<file path="src/rtl/gate_trigger_pkg.sv">
// rtl/gate_trigger_pkg.sv - shared constants and helpers for the gate edge trigger queue
package gate_trigger_pkg;

    localparam int DROP_CNT_W = 8;
    localparam logic [DROP_CNT_W-1:0] DROP_CNT_MAX = 8'd255;

    // Occupancy counter width: must represent 0..depth inclusive, so no wrap at full.
    function automatic int level_width(input int depth);
        return $clog2(depth + 1);
    endfunction

endpackage

</file>
<file path="src/rtl/trigger_fifo.sv">
// rtl/trigger_fifo.sv - strict-order mask FIFO with separate occupancy counter
module trigger_fifo
    import gate_trigger_pkg::*;
#(
    parameter int WIDTH = 2,
    parameter int DEPTH = 4
) (
    input  logic                          clk,
    input  logic                          rst_n,
    input  logic                          push,
    input  logic [WIDTH-1:0]              wdata,
    input  logic                          pop,
    output logic [WIDTH-1:0]              rdata,
    output logic                          full,
    output logic                          empty,
    output logic [level_width(DEPTH)-1:0] level
);

    localparam int PTR_W = $clog2(DEPTH);
    localparam int LVL_W = level_width(DEPTH);

    logic [WIDTH-1:0] r_mem [DEPTH];
    logic [PTR_W-1:0] r_wptr;
    logic [PTR_W-1:0] r_rptr;
    logic [LVL_W-1:0] r_level;

    logic w_pop_acc;
    logic w_push_acc;

    assign empty      = (r_level == '0);
    assign full       = (r_level == LVL_W'(DEPTH));
    assign w_pop_acc  = pop && !empty;
    // A full FIFO still takes a push when the head leaves on the same edge.
    assign w_push_acc = push && (!full || w_pop_acc);

    assign rdata = empty ? '0 : r_mem[r_rptr];
    assign level = r_level;

    // Storage needs no reset: nothing is visible while the FIFO is empty.
    always_ff @(posedge clk) begin
        if (w_push_acc) begin
            r_mem[r_wptr] <= wdata;
        end
    end

    // Pointers wrap modulo DEPTH (power of two); level tracks occupancy without wrap.
    always_ff @(posedge clk or negedge rst_n) begin
        if (!rst_n) begin
            r_wptr  <= '0;
            r_rptr  <= '0;
            r_level <= '0;
        end else begin
            if (w_push_acc) begin
                r_wptr <= r_wptr + PTR_W'(1);
            end
            if (w_pop_acc) begin
                r_rptr <= r_rptr + PTR_W'(1);
            end
            r_level <= r_level + LVL_W'(w_push_acc) - LVL_W'(w_pop_acc);
        end
    end

endmodule

</file>
<file path="src/rtl/gate_edge_trigger_queue.sv">
// rtl/gate_edge_trigger_queue.sv - detects gate output changes and queues change masks
module gate_edge_trigger_queue
    import gate_trigger_pkg::*;
#(
    parameter int OUTPUT_COUNT = 2,
    parameter int DEPTH        = 4
) (
    input  logic                          clk,
    input  logic                          logic_reset,
    input  logic [OUTPUT_COUNT-1:0]       in,
    output logic                          trig_valid,
    input  logic                          trig_ready,
    output logic [OUTPUT_COUNT-1:0]       trig_mask,
    output logic [level_width(DEPTH)-1:0] level,
    output logic                          overflow,
    output logic [DROP_CNT_W-1:0]         drop_count,
    input  logic                          clear_overflow
);

    logic [OUTPUT_COUNT-1:0] r_prev;
    logic                    r_primed;
    logic                    r_overflow;
    logic [DROP_CNT_W-1:0]   r_drop_count;

    logic [OUTPUT_COUNT-1:0] w_change;
    logic                    w_push_req;
    logic                    w_pop_req;
    logic                    w_full;
    logic                    w_empty;
    logic                    w_drop;

    assign w_change   = in ^ r_prev;
    // The first edge after reset only captures a reference value.
    assign w_push_req = r_primed && (w_change != '0);
    assign w_pop_req  = trig_ready && !w_empty;
    assign w_drop     = w_push_req && w_full && !w_pop_req;

    assign trig_valid = !w_empty;
    assign overflow   = r_overflow;
    assign drop_count = r_drop_count;

    trigger_fifo #(
        .WIDTH (OUTPUT_COUNT),
        .DEPTH (DEPTH)
    ) u_fifo (
        .clk   (clk),
        .rst_n (logic_reset),
        .push  (w_push_req),
        .wdata (w_change),
        .pop   (w_pop_req),
        .rdata (trig_mask),
        .full  (w_full),
        .empty (w_empty),
        .level (level)
    );

    // Track the previous sample and whether a reference value exists yet.
    always_ff @(posedge clk or negedge logic_reset) begin
        if (!logic_reset) begin
            r_prev   <= '0;
            r_primed <= 1'b0;
        end else begin
            r_prev   <= in;
            r_primed <= 1'b1;
        end
    end

    // Sticky overflow and saturating drop counter; a same-cycle drop beats the clear.
    always_ff @(posedge clk or negedge logic_reset) begin
        if (!logic_reset) begin
            r_overflow   <= 1'b0;
            r_drop_count <= '0;
        end else if (w_drop) begin
            r_overflow <= 1'b1;
            if (clear_overflow) begin
                r_drop_count <= DROP_CNT_W'(1);
            end else if (r_drop_count != DROP_CNT_MAX) begin
                r_drop_count <= r_drop_count + DROP_CNT_W'(1);
            end
        end else if (clear_overflow) begin
            r_overflow   <= 1'b0;
            r_drop_count <= '0;
        end
    end

endmodule

</file>
<file path="config.mk">
export PLATFORM = ihp-sg13g2
export DESIGN_NAME = gate_edge_trigger_queue
export DESIGN_NICKNAME = d
export VERILOG_FILES = /design/src/rtl/gate_trigger_pkg.sv /design/src/rtl/trigger_fifo.sv /design/src/rtl/gate_edge_trigger_queue.sv
export SDC_FILE = /design/constraint.sdc
export NUM_CORES = 1
export LEC_CHECK = 0
export BUFFER_PORTS_ARGS = -buffer_cell sg13g2_buf_1
export CORE_MARGIN = 35
export CORE_UTILIZATION = 61
export DETAILED_ROUTE_END_ITERATION = 12
export PLACE_DENSITY = 0.86
export SLEW_MARGIN = 15
export SYNTH_ARGS = -nofsm -noshare
export SYNTH_HDL_FRONTEND = slang
export SYNTH_SLANG_ARGS = --single-unit
</file>
<file path="constraint.sdc">
create_clock -name clk -period 3.1 [get_ports clk]
set_input_delay 0.465 -clock clk [delete_from_list [all_inputs] [get_ports clk]]
set_output_delay 0.465 -clock clk [all_outputs]
set_load 0.05 [all_outputs]
</file>
==> impl_metrics.env, run 1 <==
export IMPL_worstSetupPathType="input port to flop"
export IMPL_fin_crit_sh_pct=48.5
export IMPL_clockBufferDepth=2
export IMPL_rrSetupSlack_ns=1.68
export IMPL_antenna_found_initial=0
export IMPL_die_y_um=134
export IMPL_fin_crit_ns=1.50
export IMPL_cts_setup_buffers=0
export IMPL_syn_cell_area_um2=2510
export IMPL_avgViaCountPerCell=6.33
export IMPL_ys_seq_area_share_pct=52.8
export IMPL_cts_root_buf="buf_2"
export IMPL_cts_hold_fix_buffers=0
export IMPL_crit_family="compound AO/OA/AOI/OAI gates"
export IMPL_endpoint_kind="flop"
export IMPL_hpwl_um=3440
export IMPL_drv_fanout=0
export IMPL_wl_per_cell_um=25.5
export IMPL_r2r_cells=5
export IMPL_drtIter0Drc=71
export IMPL_grt_pass1_vias=1006
export IMPL_diodes=0
export IMPL_cts_sink_count=27
export IMPL_final_setup_viol_count=0
export IMPL_critPathBufInv=1
export IMPL_start_util_pct=64.9
export IMPL_first_pass_iters=4
export IMPL_cp_required_ns=3.19
export IMPL_final_common_cell="dfrbpq_1"
export IMPL_finalWirelength_um=4290
export IMPL_cts_resized=0
export IMPL_gp_congestion=0.499
export IMPL_startpoint_type="input port"
export IMPL_dpl_worst_slack_ns=1.36
export IMPL_setup_ws_ns=1.60
export IMPL_synth_cell_type_count=31
export IMPL_coreArea_um2=3860
export IMPL_synth_seq_cells=27
export IMPL_dpl_cell_count=162
export IMPL_relSlewSlack_pct=80.9
export IMPL_fp_dieArea_um2=18000
export IMPL_drv_slew=0
export IMPL_insertion_delay_ns=0.21
export IMPL_path_cells="buf_1, xnor2_1, a221oi_1, nand3b_1, mux2_1"
export IMPL_ir_drop_uv=1450
export IMPL_postRouteAntennaNets=0
export IMPL_cts_tree="built"
export IMPL_timing_hold_ws_ns=0.304
export IMPL_worst_pin_slew_ns=0.480
export IMPL_final_cell_count_no_fill=168
export IMPL_track_usage_pct=3.24
export IMPL_grt_overflow=0
export IMPL_grt_max_degree=9
export IMPL_max_stage_delay_ns=0.46
export IMPL_yosysWarnings=1
export IMPL_vias=1063
export IMPL_core_rowCount=16
export IMPL_skew_ns=0.00756
export IMPL_p_total_w=0.00104
export IMPL_syn_inst=133
export IMPL_rsz0062_at_grt="false"
export IMPL_die_w_um=134
export IMPL_leakagePower_nw=82.9
export IMPL_top_usage_layer="Metal2"
export IMPL_hold_depth=2
export IMPL_hold_path_class="flop to flop"
export IMPL_cellPowerDensity_nw_per_um2=381
export IMPL_metal3_usage_pct=5.76
export IMPL_cts_made_buffers=5
export IMPL_fmax_mhz=665
export IMPL_htreeDepth=2
export IMPL_nWellTaps=0
export IMPL_use_metal4_pct=0
export IMPL_drv_cap=0
export IMPL_cp_num_cells=5
export IMPL_layout_common_cells="dfrbpq_1, buf_1, inv_1, mux2_1, tiehi"
export IMPL_area_growth_pct=9.41
export IMPL_avgSynthCellArea_um2=18.8
export IMPL_path_max_fanout=6
export IMPL_drc=0
export IMPL_grt_util_metal2_pct=7.37
export IMPL_outcome="finished clean"
export IMPL_layout_drive_gt1_share_pct=4.17
export IMPL_hold_violations=0
export IMPL_slowest_stage="a221oi_1"
export IMPL_grt_pass1_wl_um=6440
export IMPL_crit_arrival_ns=1.60
export IMPL_fin_setup_tns_ns=0
export IMPL_nNetsFinal=175
export IMPL_cts_clk_slew_worst_paths_ns=0.08
export IMPL_ios=21
export IMPL_port_buffers=20
## cells by family (layout without fill, tap and decap cells)
group / after synthesis / after routing / share of synthesized area (%)
and+or+nand+nor: 52 / 52 / 19.8
xor gates and xnor gates: 9 / 9 / 5.21
AOI/OAI and AO/OA: 19 / 19 / 7.96
other: 1 / 9 / 0.290
DFF: 27 / 27 / 52.8
buffers and inverters: 14 / 41 / 4.34
muxes: 11 / 11 / 9.56
## final cells by class
class,count,area (µm²)
repair buffers,25,181
tie cells,9,65.3
inverters,10,54.4
multi-input cells,91,1070
flip-flops and latches,27,1320
clock buffers,5,45.4
fillers,183,1120
clock inverters,1,5.44
## registers in the layout (all words and copies together), names as in the netlist
register	cells
u_fifo.level	3
r_prev	2
u_fifo.r_rptr	2
u_fifo.r_mem	8
u_fifo.r_wptr	2
overflow	1
r_primed	1
drop_count	8
## worst paths after layout
check / start / to
worst max-delay path: in[0] / u_fifo.r_mem[2][1]
worst min-delay path: overflow / overflow
worst min register to register: overflow / overflow
worst max register to register: u_fifo.level[0] / u_fifo.r_mem[2][1]
min in group asynchronous: logic_reset / r_primed
max in group asynchronous: logic_reset / drop_count[6]
## power breakdown
part           internal (W)  total [W]  switching (W)
registers          0.000597   0.000654      0.0000570
clock network     0.0000334   0.000101      0.0000676
logic              0.000130   0.000290       0.000160
## metrics by stage
step	cell area (µm²)	utilization [%]
6_report	2740	71.0
5_1_grt	2740	71.0
4_1_cts	2740	71.0
3_5_place_dp	2690	69.7
3_3_place_gp	2690	69.7
2_1_floorplan	2560	-
## per-layer routing
metal	wire length (µm)	vias to the layer above
Metal5	18	-
Metal1	-	555
Metal3	1960	39
Metal4	110	3
Metal2	2200	466
## cell usage after synthesis
cell type	count	share of area, %
dfrbpq_1	27	53
inv_1	10	2.2
mux2_1	9	6.5
a21oi_1	8	2.9
nor2_1	8	2.3
nand3_1	7	2.5
nor4_1	7	3.0
nand2_1	6	1.7
nor3_1	6	2.2
o21ai_1	5	1.8
xnor2_1	5	2.9
xor2_1	4	2.3
a221oi_1	3	1.7
and2_1	3	1.1
nand2b_1	3	1.1
nand3b_1	3	1.5
and3_1	2	1.0
mux4_1	2	3.0
nand4_1	2	0.87
nor2b_1	2	0.72
a21o_1	1	0.51
a21oi_2	1	0.58
a22oi_1	1	0.43
buf_1	1	0.29
buf_2	1	0.36
buf_4	1	0.58
buf_8	1	0.94
nor4_2	1	0.87
or2_1	1	0.36
or3_1	1	0.51
tiehi	1	0.29
## worst reg2reg max path: cells and delay by family, from the launching register on
family,cells,stage delay [ns]
AOI/OAI and AO/OA,1,0.41
and+or+nand+nor,2,0.35
DFF,1,0.21
muxes,1,0.18
buffers and inverters,1,0.16
(Power assumes the default switching activity.)
==> run 2: changes to the inputs <==
CORE_UTILIZATION = 56   (was 61)
PLACE_DENSITY = 0.8   (was 0.86)
clock period = 1.5 ns   (was 3.1 ns; I/O delays follow)
==> impl_metrics.env, run 2 (synthesis gave the netlist of run 1 again) <==
export IMPL_grt_max_degree=9
export IMPL_rsz0062_at_grt="false"
export IMPL_multi_input_area_um2=1070
export IMPL_diodes=0
export IMPL_seqPwrFrac_pct=62.5
export IMPL_final_common_cell="buf_1"
export IMPL_gp_congestion=0.498
export IMPL_htreeDepth=2
export IMPL_die_w_um=137
export IMPL_drtIter0Drc=77
export IMPL_grt_pass1_wl_um=7140
export IMPL_die_y_um=137
export IMPL_skew_ns=0.0115
export IMPL_fillCellCount=204
export IMPL_hpwl_um=3600
export IMPL_timing_hold_ws_ns=0.128
export IMPL_cts_tree="built"
export IMPL_layout_common_cells="buf_1, dfrbpq_1, inv_1, mux2_1, tiehi"
export IMPL_cts_sink_count=27
export IMPL_cellPowerDensity_nw_per_um2=782
export IMPL_worst_pin_slew_ns=0.425
export IMPL_crit_arrival_ns=1.07
export IMPL_fin_setup_tns_ns=0
export IMPL_postRouteAntennaNets=0
export IMPL_cts_hold_fix_buffers=0
export IMPL_hold_violations=0
export IMPL_avgViaCountPerCell=6.28
export IMPL_fp_dieArea_um2=18700
export IMPL_outcome="finished clean"
export IMPL_top_usage_layer="Metal2"
export IMPL_utilization_pct=68.8
export IMPL_leakagePower_nw=87.8
export IMPL_coreArea_um2=4040
export IMPL_fin_crit_ns=1.29
export IMPL_cts_root_buf="buf_2"
export IMPL_port_buffers=20
export IMPL_fmax_mhz=772
export IMPL_cts_resized=0
export IMPL_p_sw_w=0.000601
export IMPL_drc=0
export IMPL_grt_util_metal2_pct=7.42
export IMPL_regArea_um2=1320
export IMPL_cts_made_buffers=5
export IMPL_endpoint_kind="output port"
export IMPL_clockBufferDepth=2
export IMPL_fin_crit_sh_pct=86.3
export IMPL_antenna_found_initial=0
export IMPL_track_usage_pct=3.25
export IMPL_ir_drop_uv=3060
export IMPL_drv_fanout=0
export IMPL_area_growth_pct=10.9
export IMPL_drv_slew=0
export IMPL_p_int_w=0.00157
export IMPL_grt_overflow=0
export IMPL_use_metal4_pct=0
export IMPL_start_util_pct=62.1
export IMPL_swShare_pct=27.6
export IMPL_startpoint_type="flop"
export IMPL_metal3_usage_pct=5.75
export IMPL_final_setup_viol_count=0
export IMPL_relSlewSlack_pct=83.1
export IMPL_ios=21
export IMPL_p_clk_share_pct=9.9
export IMPL_insertion_delay_ns=0.21
export IMPL_cts_clk_slew_worst_paths_ns=0.08
export IMPL_wl_per_cell_um=25.7
export IMPL_drv_cap=0
export IMPL_p_total_w=0.00217
export IMPL_layout_drive_gt1_share_pct=4.05
export IMPL_comb_power_share_pct=27.6
export IMPL_nWellTaps=0
export IMPL_worstSetupPathType="flop to output port"
export IMPL_vias=1087
export IMPL_first_pass_iters=4
export IMPL_nNetsFinal=180
export IMPL_cts_setup_buffers=0
export IMPL_core_rowCount=16
export IMPL_cp_required_ns=1.27
export IMPL_grt_pass1_vias=1123
export IMPL_hold_path_class="input port to flop"
export IMPL_finalWirelength_um=4440
export IMPL_path_max_fanout=6
run 2: per-stage QoR:
step	area [µm²]	setup slack (ns)	instances
3_3_place_gp	2730	0.271	167
2_1_floorplan	2560	0.290	141
6_report	2780	0.205	173
4_1_cts	2780	0.179	173
3_5_place_dp	2730	0.202	167
5_1_grt	2780	0.0979	173
run 2: layout make-up:
| cell class | instances | share of cell area (%) |
|---|---|---|
| Sequential cell | 27 | 47.6 |
| Timing Repair Buffer | 30 | 7.84 |
| Multi-Input combinational cell | 91 | 38.4 |
| Tie cell | 9 | 2.35 |
| Clock buffer | 5 | 1.63 |
| Clock inverter | 1 | 0.196 |
| Inverter | 10 | 1.96 |
run 2: per-layer routing:
layer	part of all wire, %	wire length, µm
Metal2	52	2320
Metal3	47	2080
Metal4	0.81	36
Metal5	0	0
run 2: path summary, 6_finish.rpt:
| path | from | end | slack (ns) | cells after the start |
|---|---|---|---|---|
| worst max-delay path | u_fifo.level[0] | trig_mask[0] | 0.21 | 4 |
| worst min-delay path | in[0] | r_prev[0] | 0.13 | 1 |
| worst min register to register | overflow | overflow | 0.30 | 2 |
| worst max register to register | r_prev[0] | u_fifo.r_mem[3][1] | 0.30 | 4 |
| max in group asynchronous | logic_reset | u_fifo.r_rptr[0] | 0.93 | 2 |
| min in group asynchronous | logic_reset | drop_count[6] | 0.24 | 1 |
run 2: worst max-delay path, stage by stage (launching register included):
cell and delay, ns:
dfrbpq_1 0.26, buf_1 0.14, or3_1 0.16, and2_1 0.11
buf_1 0.20
run 2: power by group through the flow:
stage / Sequential (W) / Clock (W) / Combinational [W]
detailed placement: 0.00138 / 0 / 0.000612
CTS: 0.00136 / 0.000220 / 0.000615
global placement: 0.00138 / 0 / 0.000596
finish: 0.00136 / 0.000215 / 0.000601
floorplan: 0.00139 / 0 / 0.000469
global route: 0.00137 / 0.000247 / 0.000648
==> run 3: changes to the inputs <==
CORE_UTILIZATION = 30   (was 56)
PLACE_DENSITY = default   (was 0.8)
==> impl_metrics.env, run 3 (synthesis gave the netlist of run 1 again) <==
export IMPL_outcome="finished clean"
export IMPL_cellPowerDensity_nw_per_um2=793
export IMPL_slowest_stage="dfrbpq_1"
export IMPL_hold_violations=0
export IMPL_worst_pin_slew_ns=0.341
export IMPL_track_usage_pct=2.47
export IMPL_nWellTaps=0
export IMPL_grt_pass1_vias=1109
export IMPL_rsz0062_at_grt="false"
export IMPL_cts_clk_slew_worst_paths_ns=0.05
export IMPL_skew_ns=0.00284
export IMPL_cts_made_buffers=5
export IMPL_fin_area_um2=2810
export IMPL_crit_arrival_ns=1.03
export IMPL_fillCellCount=518
export IMPL_max_stage_delay_ns=0.21
export IMPL_core_rowCount=23
export IMPL_dpl_worst_slack_ns=0.166
export IMPL_nNetsFinal=181
export IMPL_cts_root_buf="buf_4"
export IMPL_fp_dieArea_um2=26000
export IMPL_first_pass_iters=4
export IMPL_path_cells="buf_1, or3_1, and2_1, buf_1"
export IMPL_relSlewSlack_pct=86.4
export IMPL_hpwl_um=3690
export IMPL_htreeDepth=2
export IMPL_start_util_pct=31.6
export IMPL_port_buffers=20
export IMPL_drc=0
export IMPL_grt_overflow=0
export IMPL_cts_sink_count=27
export IMPL_final_setup_viol_count=0
export IMPL_drv_slew=0
export IMPL_vias=1059
export IMPL_hold_path_class="input port to flop"
export IMPL_postRouteAntennaNets=0
export IMPL_cts_resized=0
export IMPL_fin_crit_sh_pct=83.9
export IMPL_dpl_cell_area_um2=2730
export IMPL_gp_congestion=0.463
export IMPL_grt_max_degree=9
export IMPL_cts_setup_buffers=0
export IMPL_avgViaCountPerCell=6.09
export IMPL_setup_ws_ns=0.241
export IMPL_final_common_cell="buf_1"
export IMPL_die_y_um=161
export IMPL_fmax_mhz=794
export IMPL_layout_common_cells="buf_1, dfrbpq_1, inv_1, mux2_1, tiehi"
export IMPL_antenna_found_initial=0
export IMPL_final_cell_count_no_fill=174
export IMPL_cts_hold_fix_buffers=0
export IMPL_area_growth_pct=12.2
export IMPL_wl_per_cell_um=25.9
export IMPL_coreArea_um2=7930
export IMPL_startpoint_type="flop"
export IMPL_path_max_fanout=7
export IMPL_layout_drive_gt1_share_pct=4.02
export IMPL_die_w_um=161
export IMPL_ir_drop_uv=3660
export IMPL_fin_setup_tns_ns=0
export IMPL_cts_tree="built"
export IMPL_fin_crit_ns=1.26
export IMPL_ios=21
export IMPL_crit_top_cell="buf_1"
export IMPL_grt_pass1_wl_um=7110
export IMPL_insertion_delay_ns=0.19
export IMPL_drtIter0Drc=48
export IMPL_drv_cap=0
export IMPL_cp_required_ns=1.27
export IMPL_dpl_cell_count=168
export IMPL_finalWirelength_um=4500
export IMPL_worstSetupPathType="flop to output port"
export IMPL_clockBufferDepth=2
export IMPL_endpoint_kind="output port"
export IMPL_diodes=0
export IMPL_leakagePower_nw=328
export IMPL_drv_fanout=0
-- run 3: changes by cell type in the layout (fill, tap and decap cells not counted), sizes merged --
cell  before  now
buf       35   36
-- run 3: routing by layer --
layer / routed length [µm] / GRT usage [%]
Metal3: 1890 / 3.63
Metal2: 2430 / 6.55
Metal5: 21 / 0
Metal4: 152 / 0
-- run 3: area by class of cell --
type	count	area [µm²]	share of cell area [%]
Timing Repair Buffer	31	225	8.00
Inverter	10	54.4	1.94
Multi-Input combinational cell	91	1070	37.9
Tie cell	9	65.3	2.32
Clock inverter	1	5.44	0.194
Clock buffer	5	72.6	2.58
Sequential cell	27	1320	47.0
-- run 3: critical path, delay by kind of cell, from the launching register on --
| kind | cells | cell delay, ns |
|---|---|---|
| buf+inv | 2 | 0.36 |
| simple gates | 2 | 0.28 |
| flops | 1 | 0.21 |
-- run 3: final timing paths --
| path | startpoint | end | slack (ns) | cells after the start |
|---|---|---|---|---|
| worst min register to register | overflow | overflow | 0.29 | 2 |
| worst max-delay path | u_fifo.level[0] | trig_mask[0] | 0.24 | 4 |
| min in group asynchronous | logic_reset | drop_count[7] | 0.28 | 1 |
| worst max register to register | u_fifo.level[1] | u_fifo.r_mem[1][0] | 0.30 | 4 |
| max in group asynchronous | logic_reset | u_fifo.r_wptr[1] | 0.91 | 2 |
| worst min-delay path | in[1] | r_prev[1] | 0.15 | 1 |
-- run 3: per-stage QoR --
stage	util [%]	hold slack (ns)	power (W)
2_1_floorplan	-	0.257	0.00186
3_3_place_gp	34.5	0.281	0.00198
3_5_place_dp	34.5	0.286	0.00199
4_1_cts	35.5	0.142	0.00226
5_1_grt	35.5	0.133	0.00234
6_report	35.5	0.152	0.00223
-- run 3: report_power, final --
group	total, W	switching, W	internal (W)
Clock	0.000270	0.000145	0.000125
Sequential	0.00136	0.000119	0.00124
Combinational	0.000599	0.000328	0.000272
Total	0.00223	0.000592	0.00164
